[src/rtl/apb_bridge_pkg.sv]
// Shared types and defaults for the AHB-to-APB bridge.
// Holds the master FSM state encoding, HRESP codes and default bus widths.
package apb_bridge_pkg;

  typedef enum logic [2:0] {
    ST_IDLE   = 3'd0,
    ST_WWAIT  = 3'd1,
    ST_SETUP  = 3'd2,
    ST_ACCESS = 3'd3,
    ST_ERR1   = 3'd4,
    ST_ERR2   = 3'd5
  } apb_state_e;

  localparam logic HRESP_OKAY  = 1'b0;
  localparam logic HRESP_ERROR = 1'b1;

  localparam int APB_ADDR_W_DEF      = 32;
  localparam int APB_DATA_W_DEF      = 32;
  localparam int APB_NUM_SLV_DEF     = 3;
  localparam int APB_TIMEOUT_CYC_DEF = 16;

endpackage

[src/rtl/apb_timeout_cnt.sv]
// ACCESS-phase wait counter; expired is high once TIMEOUT_CYC-1 stalled cycles are counted.
// Latency: expired follows the registered count combinationally.
// Backpressure: none; clr restarts the count, inc advances it and it saturates at the limit.
module apb_timeout_cnt #(
  parameter int TIMEOUT_CYC = 16
) (
  input  logic Hclk,
  input  logic Hresetn,
  input  logic clr,
  input  logic inc,
  output logic expired
);

  localparam int CNT_W = (TIMEOUT_CYC > 2) ? $clog2(TIMEOUT_CYC) : 1;

  logic [CNT_W-1:0] cnt;

  assign expired = (cnt == CNT_W'(TIMEOUT_CYC - 1));

  always_ff @(posedge Hclk or negedge Hresetn) begin
    if (!Hresetn) begin
      cnt <= '0;
    end else if (clr) begin
      cnt <= '0;
    end else if (inc && !expired) begin
      cnt <= cnt + 1'b1;
    end
  end

endmodule

[src/rtl/apb_master_fsm_gen.sv]
// APB3 master sequencer for the AHB bridge; optional ACCESS timeout under APB_TIMEOUT_EN.
// Latency: read 2, write 3 Hreadyout-low cycles plus one per Pready-low cycle; errors add ERR1.
// Backpressure: Hreadyout low while busy; valid only sampled in IDLE/ERR2; Pready stalls ACCESS.
module apb_master_fsm_gen
  import apb_bridge_pkg::*;
#(
  parameter int ADDR_W      = APB_ADDR_W_DEF,
  parameter int DATA_W      = APB_DATA_W_DEF,
  parameter int NUM_SLV     = APB_NUM_SLV_DEF,
  parameter int TIMEOUT_CYC = APB_TIMEOUT_CYC_DEF
) (
  input  logic               Hclk,
  input  logic               Hresetn,
  input  logic               valid,
  input  logic [ADDR_W-1:0]  Haddr,
  input  logic               Hwrite,
  input  logic [DATA_W-1:0]  Hwdata,
  input  logic [NUM_SLV-1:0] tempselx,
  output logic               Hreadyout,
  output logic               Hresp,
  output logic [DATA_W-1:0]  Hrdata,
  output logic [ADDR_W-1:0]  Paddr,
  output logic               Pwrite,
  output logic [DATA_W-1:0]  Pwdata,
  output logic [NUM_SLV-1:0] Pselx,
  output logic               Penable,
  input  logic               Pready,
  input  logic               Pslverr,
  input  logic [DATA_W-1:0]  Prdata
);

  apb_state_e         state;
  logic [NUM_SLV-1:0] sel_q;
  logic               tmo_expired;

`ifdef APB_TIMEOUT_EN
  apb_timeout_cnt #(
    .TIMEOUT_CYC (TIMEOUT_CYC)
  ) u_timeout_cnt (
    .Hclk    (Hclk),
    .Hresetn (Hresetn),
    .clr     (state == ST_SETUP),
    .inc     ((state == ST_ACCESS) && !Pready),
    .expired (tmo_expired)
  );
`else
  logic unused_timeout_cfg;
  assign unused_timeout_cfg = ^TIMEOUT_CYC;
  assign tmo_expired = 1'b0;
`endif

  always_ff @(posedge Hclk or negedge Hresetn) begin
    if (!Hresetn) begin
      state     <= ST_IDLE;
      Hreadyout <= 1'b1;
      Hresp     <= HRESP_OKAY;
      Hrdata    <= '0;
      Paddr     <= '0;
      Pwrite    <= 1'b0;
      Pwdata    <= '0;
      Pselx     <= '0;
      Penable   <= 1'b0;
      sel_q     <= '0;
    end else begin
      case (state)
        ST_IDLE, ST_ERR2: begin
          if (valid) begin
            Paddr     <= Haddr;
            Pwrite    <= Hwrite;
            sel_q     <= tempselx;
            Hreadyout <= 1'b0;
            if (tempselx == '0) begin
              // Address decoded to no slave: answer with ERROR, no APB cycle
              state <= ST_ERR1;
              Hresp <= HRESP_ERROR;
            end else begin
              Hresp <= HRESP_OKAY;
              if (Hwrite) begin
                state <= ST_WWAIT;
              end else begin
                state <= ST_SETUP;
                Pselx <= tempselx;
              end
            end
          end else begin
            state     <= ST_IDLE;
            Hreadyout <= 1'b1;
            Hresp     <= HRESP_OKAY;
          end
        end
        ST_WWAIT: begin
          Pwdata <= Hwdata;
          Pselx  <= sel_q;
          state  <= ST_SETUP;
        end
        ST_SETUP: begin
          Penable <= 1'b1;
          state   <= ST_ACCESS;
        end
        ST_ACCESS: begin
          if (Pready) begin
            Pselx   <= '0;
            Penable <= 1'b0;
            if (Pslverr) begin
              state <= ST_ERR1;
              Hresp <= HRESP_ERROR;
            end else begin
              state     <= ST_IDLE;
              Hreadyout <= 1'b1;
              if (!Pwrite) Hrdata <= Prdata;
            end
          end else if (tmo_expired) begin
            Pselx   <= '0;
            Penable <= 1'b0;
            state   <= ST_ERR1;
            Hresp   <= HRESP_ERROR;
          end
        end
        ST_ERR1: begin
          state     <= ST_ERR2;
          Hreadyout <= 1'b1;
          Hresp     <= HRESP_ERROR;
        end
        default: begin
          state     <= ST_IDLE;
          Hreadyout <= 1'b1;
          Hresp     <= HRESP_OKAY;
          Pselx     <= '0;
          Penable   <= 1'b0;
        end
      endcase
    end
  end

endmodule

[config.mk]
export PLATFORM = asap7
export DESIGN_NAME = apb_master_fsm_gen
export DESIGN_NICKNAME = d
export VERILOG_FILES = /design/src/rtl/apb_bridge_pkg.sv /design/src/rtl/apb_timeout_cnt.sv /design/src/rtl/apb_master_fsm_gen.sv
export SDC_FILE = /design/constraint.sdc
export NUM_CORES = 1
export LEC_CHECK = 0
export BUFFER_PORTS_ARGS = -buffer_cell BUFx2_ASAP7_75t_R
export CORE_MARGIN = 0.5
export CORE_UTILIZATION = 52
export CORNER = TC
export CTS_BUF_LIST = BUFx8_ASAP7_75t_R
export DETAILED_ROUTE_END_ITERATION = 7
export PLACE_DENSITY_LB_ADDON = 0.3
export RECOVER_POWER = 25
export SETUP_SLACK_MARGIN = 15.0
export SYNTH_ARGS = -nofsm -noshare
export SYNTH_HDL_FRONTEND = slang
export SYNTH_HIERARCHICAL = 1
export SYNTH_MINIMUM_KEEP_SIZE = 0
export SYNTH_SLANG_ARGS = --single-unit
[constraint.sdc]
# times in ps, capacitances in fF
create_clock -name Hclk -period 250 [get_ports Hclk]
set_input_delay 25 -clock Hclk [delete_from_list [all_inputs] [get_ports Hclk]]
set_output_delay 25 -clock Hclk [all_outputs]
set_load 2 [all_outputs]
==> impl_metrics.yaml, run 1 <==
run_status:
  status: "finished, final reports clean"
floorplan:
  chipHeight_um: 12.86
  die_w_um: 12.86
  dieArea_um2: 165.4
  core_um2: 136.7
  io_pins: 208
  start_util: 0.5353
  row_count: 43
setup_path:
  worstSetupEndpointType: "flop"
  crit_slowest_cell: "DFFASRHQNx1"
  worstPathRequired_ps: 288
  max_stage_delay_ps: 64
  r2r_cells: 7
  crit_chain: "BUFx3, XNOR2x1, AND3x4, BUFx6f, BUFx16f, NOR2x2, AO21x2"
  start_kind: "flop"
  path_depth: 7
  critPathKind: "flop to flop"
  cp_num_buf_inv: 3
  path_delay_family: "buffers and inverters"
  cp_data_arrival_time_ps: 283
  worst-path-max-fanout: 7
global_routing:
  overflow: 0
  grtUsageTotal: 0.1278
  grt_pass1_vias: 5986
  grt_pass1_wl_um: 2692
  grt_max_degree: 56
timing:
  timing.final.crit_share: 0.9783
  fin_crit_ps: 244.6
  hold_violations: 0
  max_freq_mhz: 4089
  finClkSkew_ps: 3.282
  drv_slew: 0
  slew_headroom: 0.2039
  setup_tns_ps: 0
  tightestPinTransition_ps: 254.7
  setup_viol: 0
  rsz0062_at_grt: "yes"
min_path:
  worstHoldPathCells: 3
  hold_class: "input pin to flop"
synthesis:
  ys_types: 26
  ys_top_cells_by_area: "DFFASRHQNx1 56%, NOR2x1 13%, AO21x2 8.1%"
  yosys.area.top_type: "DFFASRHQNx1"
  ys_warn_count: 32
  yosysTopAreaCellShare: 0.5648
  ys_ff_latch: 109
  syn_area_per_cell_um2: 0.1490
  syn_area_um2: 73.16
  netlist_instances: 491
  synth-seq-area-share: 0.5648
flow_run:
  maxCapViolCount: 0
final_layout:
  regArea_um2: 41.32
  area_growth_pct: 59.49
  mostFrequentLayoutCells: "312 x BUFx2, 110 x INVx1, 109 x DFFASRHQNx1, 109 x TIEHIx1, 69 x NOR2x2"
  drive_above_1_share: 0.5478
  multi_input_area_um2: 27.70
  final_cells: 1048
  final_common_cell: "BUFx2"
  n_antenna_cell: 0
  final_nets: 1062
  fillers: 479
clocking:
  clkTransAtPathRegs_ps: 21
  clkLatencyLatePin_ps: 55
  cts_buffer_depth: 2
  h-tree-depth: 3
  cts_tree: "done"
  numCtsBuffers: 9
  clock_sinks: 109
  cts_root_buf: "BUFx8"
power:
  power_density_nw_per_um2: 28470
  total_power_w: 0.003322
  peakVddDrop_mv: 11.85
  leakage_nw: 91.41
detailed_routing:
  route.m3.wl_um: 1007
  ant_nets: 0
  dr.pass1.iters: 4
  first_iter_violations: 96
  wl_m2_um: 565
  dr_total_vias: 6273
  drc: 0
  wl_m4_um: 205
  drt-total-wl_um: 1873
  vias_per_cell: 5.986
  wl_per_cell_um: 1.787
place:
  dpl.hpwl_um: 1052
  place.gp.congestion: 0.5647
  dp.cells: 879
  port_buffers: 207
layout make-up:
type,count,area share
sequential,109,0.3541
timing repair buffer,372,0.2850
multi-input combinational,246,0.2374
inverter,110,0.04186
tie,109,0.04086
tap,86,0.02149
clock buffer,11,0.01649
clock inverter,5,0.002749
metrics by stage:
step | utilization | hold WS (ps) | setup slack [ps] | instance area [µm²]
CTS | 0.8016 | 4.355 | 5.663 | 109.6
finish | 0.8537 | 4.282 | 5.413 | 116.7
global route | 0.8537 | 2.462 | 0.4419 | 116.7
floorplan | - | -1.668 | 12.39 | 78.69
global placement | 0.6929 | 27.32 | 5.256 | 94.70
detailed placement | 0.6929 | 27.35 | 0.6476 | 94.70
state kept, by name, summed over array words and instances, names as in the netlist, 3 cells and up:
| name | cells |
|---|---|
| Hrdata | 32 |
| Paddr | 32 |
| Pwdata | 32 |
| Pselx | 3 |
| sel_q | 3 |
| state | 3 |
synth_stat cells:
master	number
BUFx2	4
AO21x2	58
OA21x2	2
AO211x2	1
TIEHIx1	1
NOR2x2	1
AO22x1	5
AND3x2	1
NOR2x1	107
OR3x1	3
NOR3x1	1
DFFASRHQNx1	109
AND3x1	3
BUFx12f	7
AO21x1	46
OR2x2	1
NAND2x1	3
AND5x1	1
BUFx6f	5
INVx1	110
OA211x2	3
AO221x1	1
AND2x2	2
XNOR2x1	1
AOI21x1	6
BUFx3	9
tightest hold or removal path, delay by kind of cell:
| family | cells | cell delay (ps) |
|---|---|---|
| buf+inv | 2 | 32 |
| compound gates | 1 | 19 |
logic make-up (layout without fill, tap and decap cells):
family | count (synthesis) | in the layout | synth area share
xor+xnor | 1 | 1 | 0.002391
compound gates | 122 | 122 | 0.1672
flops | 109 | 109 | 0.5648
other cells | 1 | 109 | 0.0005978
buf+inv | 135 | 498 | 0.1156
simple gates | 123 | 123 | 0.1495
power by group:
| group | total, W | leakage [nW] | switching (W) | internal [W] |
|---|---|---|---|---|
| clock | 0.000325 | 2.93 | 0.000169 | 0.000156 |
| sequential | 0.00115 | 18.8 | 0.000260 | 0.000888 |
| combinational | 0.00185 | 69.7 | 0.000818 | 0.00103 |
| total | 0.00332 | 91.4 | 0.00125 | 0.00208 |
what timing repair did:
| item | CTS | global route |
|---|---|---|
| setup buffers | 9 | 18 |
| gates resized for setup | 36 | 81 |
| hold buffers | 103 | 0 |
| cloned | 11 | 12 |
| pin swaps | 2 | 9 |
| setup endpoints to repair | 98 | 103 |
| endpoints found under the hold margin | 115 | 0 |
routing by layer:
metal,GRT usage,part of all wire
M7,0,0
M2,0.2574,0.30
M6,0,0
M5,0.04757,0.050
M3,0.2795,0.54
M4,0.04067,0.11
path summary, 6_finish.rpt:
kind | startpoint | slack (ps) | end
max | state[0]$_DFFE_PN0P_ | 5 | Paddr[31]$_DFFE_PN0P_
min | Hwdata[12] | 4 | Pwdata[12]$_DFFE_PN0P_
max reg2reg | state[0]$_DFFE_PN0P_ | 5 | Paddr[31]$_DFFE_PN0P_
min reg2reg | Pselx[0]$_DFFE_PN0P_ | 59 | Pselx[0]$_DFFE_PN0P_
max in group asynchronous | Hresetn | 141 | Pwdata[9]$_DFFE_PN0P_
min in group asynchronous | Hresetn | 6 | Paddr[4]$_DFFE_PN0P_
(Power assumes the default switching activity.)
==> run 2: changes to the inputs <==
--- a/config.mk
+++ b/config.mk
@@ -13,6 +13,7 @@
 export DETAILED_ROUTE_END_ITERATION = 7
 export PLACE_DENSITY_LB_ADDON = 0.3
 export RECOVER_POWER = 25
+export REMOVE_ABC_BUFFERS = 1
 export SETUP_SLACK_MARGIN = 15.0
 export SYNTH_ARGS = -nofsm -noshare
 export SYNTH_HDL_FRONTEND = slang
==> run 2 against run 1 <==
- clock power fell by 11%
- non-clock buffer count fell by 21
- largest power group unchanged
- global-route usage barely moved
- sequential power barely moved
- largest cell class unchanged
- sequential share of layout area rose by 2.3 points
- register-to-register slack barely moved
- setup slack got worse by 0.70 ps
- routed wire length fell by 6.1%
- sequential cell count did not move
- via count fell by 2.2%
- final area fell by 6.2%
==> impl_metrics.yaml, run 2 (synthesis gave the netlist of run 1 again) <==
clocking:
  clock_sinks: 109
  h-tree-depth: 3
  clkLatencyLatePin_ps: 55
  clkTransAtPathRegs_ps: 18
  cts_buffer_depth: 2
  cts_tree: "done"
  cts_root_buf: "BUFx8"
  numCtsBuffers: 9
place:
  place_ws_ps: -0.06539
  place_area_um2: 94.54
  dpl.hpwl_um: 1100
  port_buffers: 207
  place.gp.congestion: 0.5683
final_layout:
  final_util: 0.8010
  mostFrequentLayoutCells: "314 x BUFx2, 112 x INVx1, 109 x DFFASRHQNx1, 109 x TIEHIx1, 74 x NOR2x1"
  top_regs: "Hrdata x32, Paddr x32, Pwdata x32"
  final_nets: 1041
  drive_above_1_share: 0.4973
  n_antenna_cell: 0
  final_area_um2: 109.5
  final_common_cell: "BUFx2"
  area_growth_pct: 49.64
power:
  leakage_nw: 77.79
  p_sw_w: 0.001133
  power_density_nw_per_um2: 27480
  p_seq_frac: 0.373
  p_clk_frac: 0.096
  p_int_w: 0.001876
  peakVddDrop_mv: 12.28
  power_frac_comb: 0.531
  netSwitchingFraction: 0.3766
detailed_routing:
  first_iter_violations: 111
  drt-total-wl_um: 1759
  drc: 0
  wl_m4_um: 227
  wl_m2_um: 507
  dr.pass1.iters: 4
  wl_per_cell_um: 1.716
  vias_per_cell: 5.983
  ant_nets: 0
  dr_total_vias: 6133
  route.m3.wl_um: 931
timing:
  final.setup.worst_slack_ps: 4.714
  drv_slew: 0
  rsz0062_at_grt: "yes"
  hold_violations: 0
  finClkSkew_ps: 3.482
  timing.final.crit_share: 0.9811
  max_freq_mhz: 4077
  tightestPinTransition_ps: 228.7
  fin_crit_ps: 245.3
  slew_headroom: 0.2853
  setup_viol: 0
  setup_tns_ps: 0
  hold_ws_ps: 3.711
setup_path:
  start_kind: "flop"
  worst-path-max-fanout: 52
  worstPathRequired_ps: 287
  rr_startpoint: "state[0]$_DFFE_PN0P_"
  cp_data_arrival_time_ps: 282
  crit_path_start: "state[0]$_DFFE_PN0P_"
  critPathKind: "flop to flop"
  worstSetupEndpointType: "flop"
global_routing:
  grt_pass1_wl_um: 2695
  grt_pass1_vias: 5905
  grt_max_degree: 53
  overflow: 0
  grtUsageTotal: 0.1275
floorplan:
  die_w_um: 12.86
  core_um2: 136.7
  start_util: 0.5353
  chipHeight_um: 12.86
  dieArea_um2: 165.4
  io_pins: 208
  row_count: 43
min_path:
  hold_class: "input pin to flop"
  min_from: "tempselx[0]"
flow_run:
  maxCapViolCount: 0
run_status:
  status: "finished, final reports clean"
[run 2: cell count changes in the layout (fill, tap and decap cells not counted), moves of 4 or more]
cell / change
NOR2x1: +35
NOR2x2: -35
BUFx3: -10
BUFx12f: -7
BUFx16f: -4
BUFx6f: +4
[run 2: stage by stage]
step | power (W) | std cells
6_report | 0.003009 | 1025
5_1_grt | 0.003108 | 1025
4_1_cts | 0.002894 | 1016
3_5_place_dp | 0.002518 | 887
3_3_place_gp | 0.002491 | 887
2_1_floorplan | 0.002055 | 574
[run 2: cell type report]
cell class                 instances  area [µm²]
clock buffer                       9       1.575
clock inverter                     5      0.2770
fill                             560       27.19
inverter                         110       4.841
multi-input combinational        246       25.60
sequential                       109       41.32
tap                               86       2.508
tie                              109       4.768
timing repair buffer             351       28.59
[run 2: path summary, 6_finish.rpt]
check	cells past startpoint	slack, ps	to
min reg2reg	1	58	Pselx[2]$_DFFE_PN0P_
max reg2reg	6	5	Paddr[21]$_DFFE_PN0P_
max	6	5	Paddr[21]$_DFFE_PN0P_
min in group asynchronous	4	15	Hreadyout$_DFFE_PN1P_
min	2	4	sel_q[0]$_DFFE_PN0P_
max in group asynchronous	5	103	Hrdata[20]$_DFFE_PN0P_
[run 2: worst max-delay path, cell delays in order (launching register included)]
cell and delay, ps:
DFFASRHQNx1 66, BUFx3 26, XNOR2x1 22, AND3x4 32, BUFx16f 28, NOR2x1 17
AO21x2 19
[run 2: per-layer routing]
layer  GRT usage  share of wire
M2        0.2698           0.29
M3        0.2696           0.53
M4       0.04067           0.13
M5       0.04604          0.052
M6             0              0
M7             0              0
[run 2: power by group through the flow]
stage / Combinational, W / Clock (W) / Sequential (W)
finish: 0.00160 / 0.000290 / 0.00112
CTS: 0.00151 / 0.000293 / 0.00109
global route: 0.00167 / 0.000308 / 0.00113
global placement: 0.00140 / 0 / 0.00109
detailed placement: 0.00142 / 0 / 0.00109
floorplan: 0.000965 / 0 / 0.00109
[run 2: repair_timing]
item,4_1_cts,5_1_grt
cloned,6,3
endpoints found under the hold margin,120,1
pin swaps,2,6
setup endpoints to repair,64,91
hold buffers,103,1
gates resized for setup,30,43
setup buffers,6,5
==> run 3: changes to the inputs <==
--- a/config.mk
+++ b/config.mk
@@ -7,7 +7,7 @@
 export LEC_CHECK = 0
 export BUFFER_PORTS_ARGS = -buffer_cell BUFx2_ASAP7_75t_R
 export CORE_MARGIN = 0.5
-export CORE_UTILIZATION = 52
+export CORE_UTILIZATION = 47
 export CORNER = TC
 export CTS_BUF_LIST = BUFx8_ASAP7_75t_R
 export DETAILED_ROUTE_END_ITERATION = 7
@@ -15,6 +15,7 @@
 export RECOVER_POWER = 25
 export REMOVE_ABC_BUFFERS = 1
 export SETUP_SLACK_MARGIN = 15.0
+export SLEW_MARGIN = 25
 export SYNTH_ARGS = -nofsm -noshare
 export SYNTH_HDL_FRONTEND = slang
 export SYNTH_HIERARCHICAL = 1
==> constraint.sdc (replaced) <==
# times in ps, capacitances in fF
create_clock -name Hclk -period 195 [get_ports Hclk]
set_input_delay 19.5 -clock Hclk [delete_from_list [all_inputs] [get_ports Hclk]]
set_output_delay 19.5 -clock Hclk [all_outputs]
set_load 2 [all_outputs]
==> run 3 against run 2 <==
- cell count rose by 13%
- routed wire length up 15%
- maximum frequency fell by 2.4%
- first-iteration DRC count is 40% higher
- largest cell class unchanged
- final area rose by 12%
- clock power is 44% higher
- largest power group unchanged
- count of clock-buffer cells in the layout is 2 higher
- worst hold slack worse by 1.5 ps
- the run now ends with setup timing unresolved
- total power increased by 49%
==> impl_metrics.yaml, run 3 (synthesis gave the netlist of run 1 again) <==
final_layout:
  area_growth_pct: 67.10
  final_util: 0.7925
  final_common_cell: "BUFx2"
  mostFrequentLayoutCells: "300 x BUFx2, 146 x BUFx3, 109 x DFFASRHQNx1, 109 x TIEHIx1, 108 x INVx1"
  drive_above_1_share: 0.5657
  fillers: 583
  final_cells: 1158
  final_nets: 1166
  n_antenna_cell: 0
  final_area_um2: 122.3
  top_regs: "Hrdata x32, Paddr x32, Pwdata x32"
setup_path:
  max_stage_delay_ps: 65
  critPathKind: "flop to flop"
  crit_slowest_cell: "DFFASRHQNx1"
  worstSetupEndpointType: "flop"
  cp_num_buf_inv: 2
  regToRegEndpoint: "Paddr[25]$_DFFE_PN0P_"
  worst-path-max-fanout: 23
  rr_startpoint: "state[0]$_DFFE_PN0P_"
  cp_data_arrival_time_ps: 290
  path_delay_family: "flip-flops"
  crit_chain: "BUFx3, XNOR2x1, AND3x4, BUFx24, NOR2x2, AO21x2"
  r2r_cells: 6
  r2r_setup_slack_ps: -56
  start_kind: "flop"
  worstPathRequired_ps: 234
timing:
  setup_tns_ps: -4788
  rsz0062_at_grt: "yes"
  setup_viol: 110
  fin_crit_ps: 251.3
  slew_headroom: 0.6127
  final.setup.worst_slack_ps: -56.34
  timing.final.crit_share: 1.289
  finClkSkew_ps: 4.148
  hold_violations: 0
  max_freq_mhz: 3979
  drv_slew: 0
  tightestPinTransition_ps: 123.9
detailed_routing:
  dr.pass1.iters: 4
  wl_per_cell_um: 1.754
  drt-total-wl_um: 2031
  drc: 0
  dr_total_vias: 6832
  first_iter_violations: 155
  ant_nets: 0
  vias_per_cell: 5.900
power:
  peakVddDrop_mv: 10.02
  leakage_nw: 93.99
  power_density_nw_per_um2: 36610
  total_power_w: 0.004475
min_path:
  hold_class: "input pin to flop"
  worstHoldPathCells: 3
  min_from: "Prdata[17]"
  min_to: "Hrdata[17]$_DFFE_PN0P_"
place:
  dp.cells: 906
  place.gp.congestion: 0.5681
  dpl.hpwl_um: 1122
  port_buffers: 207
  place_area_um2: 96.14
clocking:
  cts_buffer_depth: 2
  clkTransAtPathRegs_ps: 20
  clock_sinks: 109
  numCtsBuffers: 9
  h-tree-depth: 3
  cts_tree: "done"
  cts_root_buf: "BUFx8"
  clkLatencyLatePin_ps: 56
run_status:
  status: "finished with violations"
  violations: "setup timing"
floorplan:
  io_pins: 208
  start_util: 0.4743
  dieArea_um2: 181.6
  core_um2: 154.3
  row_count: 46
  die_w_um: 13.48
  chipHeight_um: 13.48
global_routing:
  grtUsageTotal: 0.1188
  overflow: 0
  grt_max_degree: 47
  grt_pass1_wl_um: 2752
  grt_pass1_vias: 6060
flow_run:
  maxCapViolCount: 0
-- run 3: cell count changes in the layout (fill, tap and decap cells not counted), moves of 3 or more --
| cell | before | now |
|---|---|---|
| BUFx2 | 314 | 300 |
| BUFx3 | 11 | 146 |
| INVx1 | 112 | 108 |
| INVx2 | 1 | 4 |
| NOR2x1 | 74 | 70 |
| NOR2x2 | 34 | 38 |
-- run 3: layout make-up --
| type | count | area [µm²] | area share |
|---|---|---|---|
| clock buffer | 11 | 1.925 | 0.01574 |
| clock inverter | 5 | 0.3208 | 0.002624 |
| inverter | 110 | 4.884 | 0.03995 |
| multi-input combinational | 247 | 26.14 | 0.2138 |
| sequential | 109 | 41.32 | 0.3380 |
| tap | 92 | 2.683 | 0.02194 |
| tie | 109 | 4.768 | 0.03900 |
| timing repair buffer | 475 | 40.21 | 0.3289 |
-- run 3: power breakdown --
part	internal, W	leakage (nW)	switching [W]
Clock	0.000200	2.93	0.000217
Combinational	0.00153	72.3	0.00116
Sequential	0.00114	18.8	0.000229
Total	0.00287	94.0	0.00161
-- run 3: routing by layer --
| layer | wire, µm | track usage | vias to the layer above |
|---|---|---|---|
| M5 | 111 | 0.04772 | 0 |
| M2 | 608 | 0.2518 | 3578 |
| M7 | 0 | 0 | - |
| M1 | - | - | 2517 |
| M3 | 1073 | 0.2491 | 588 |
| M4 | 237 | 0.03517 | 149 |
| M6 | 0 | 0 | 0 |
-- run 3: worst max path at each step --
stage	start	endpoint	slack (ps)	cells after the start
final	state[0]$_DFFE_PN0P_	Paddr[25]$_DFFE_PN0P_	-56	6
after global routing	state[0]$_DFFE_PN0P_	Paddr[25]$_DFFE_PN0P_	-56	6
after CTS	state[0]$_DFFE_PN0P_	Pwdata[22]$_DFFE_PN0P_	-43	8
after detailed placement	state[1]$_DFFE_PN0P_	Pselx[0]$_DFFE_PN0P_	-50	6
after global placement	state[0]$_DFFE_PN0P_	Hresp$_DFFE_PN0P_	-46	5
after floorplan	state[0]$_DFFE_PN0P_	Hrdata[10]$_DFFE_PN0P_	-270	3
-- run 3: per-stage QoR --
| stage | setup WS (ps) | hold slack (ps) |
|---|---|---|
| 2_1_floorplan | -270.1 | -7.168 |
| 3_3_place_gp | -46.28 | 38.92 |
| 3_5_place_dp | -49.85 | 38.18 |
| 4_1_cts | -43.17 | 0.01584 |
| 5_1_grt | -55.52 | -0.5569 |
| 6_report | -56.34 | 2.247 |
-- run 3: repair_timing --
item,4_1_cts,5_1_grt
pin swaps,19,19
endpoints found under the hold margin,125,15
resized for setup,38,89
setup buffers,15,80
gates cloned,7,6
endpoints found under the setup margin,118,210
hold buffers,115,15
-- run 3: tightest hold or removal path: cells and delay by family --
kind	cells	cell delay (ps)
buffers and inverters	2	32
AO/OA/AOI/OAI	1	22
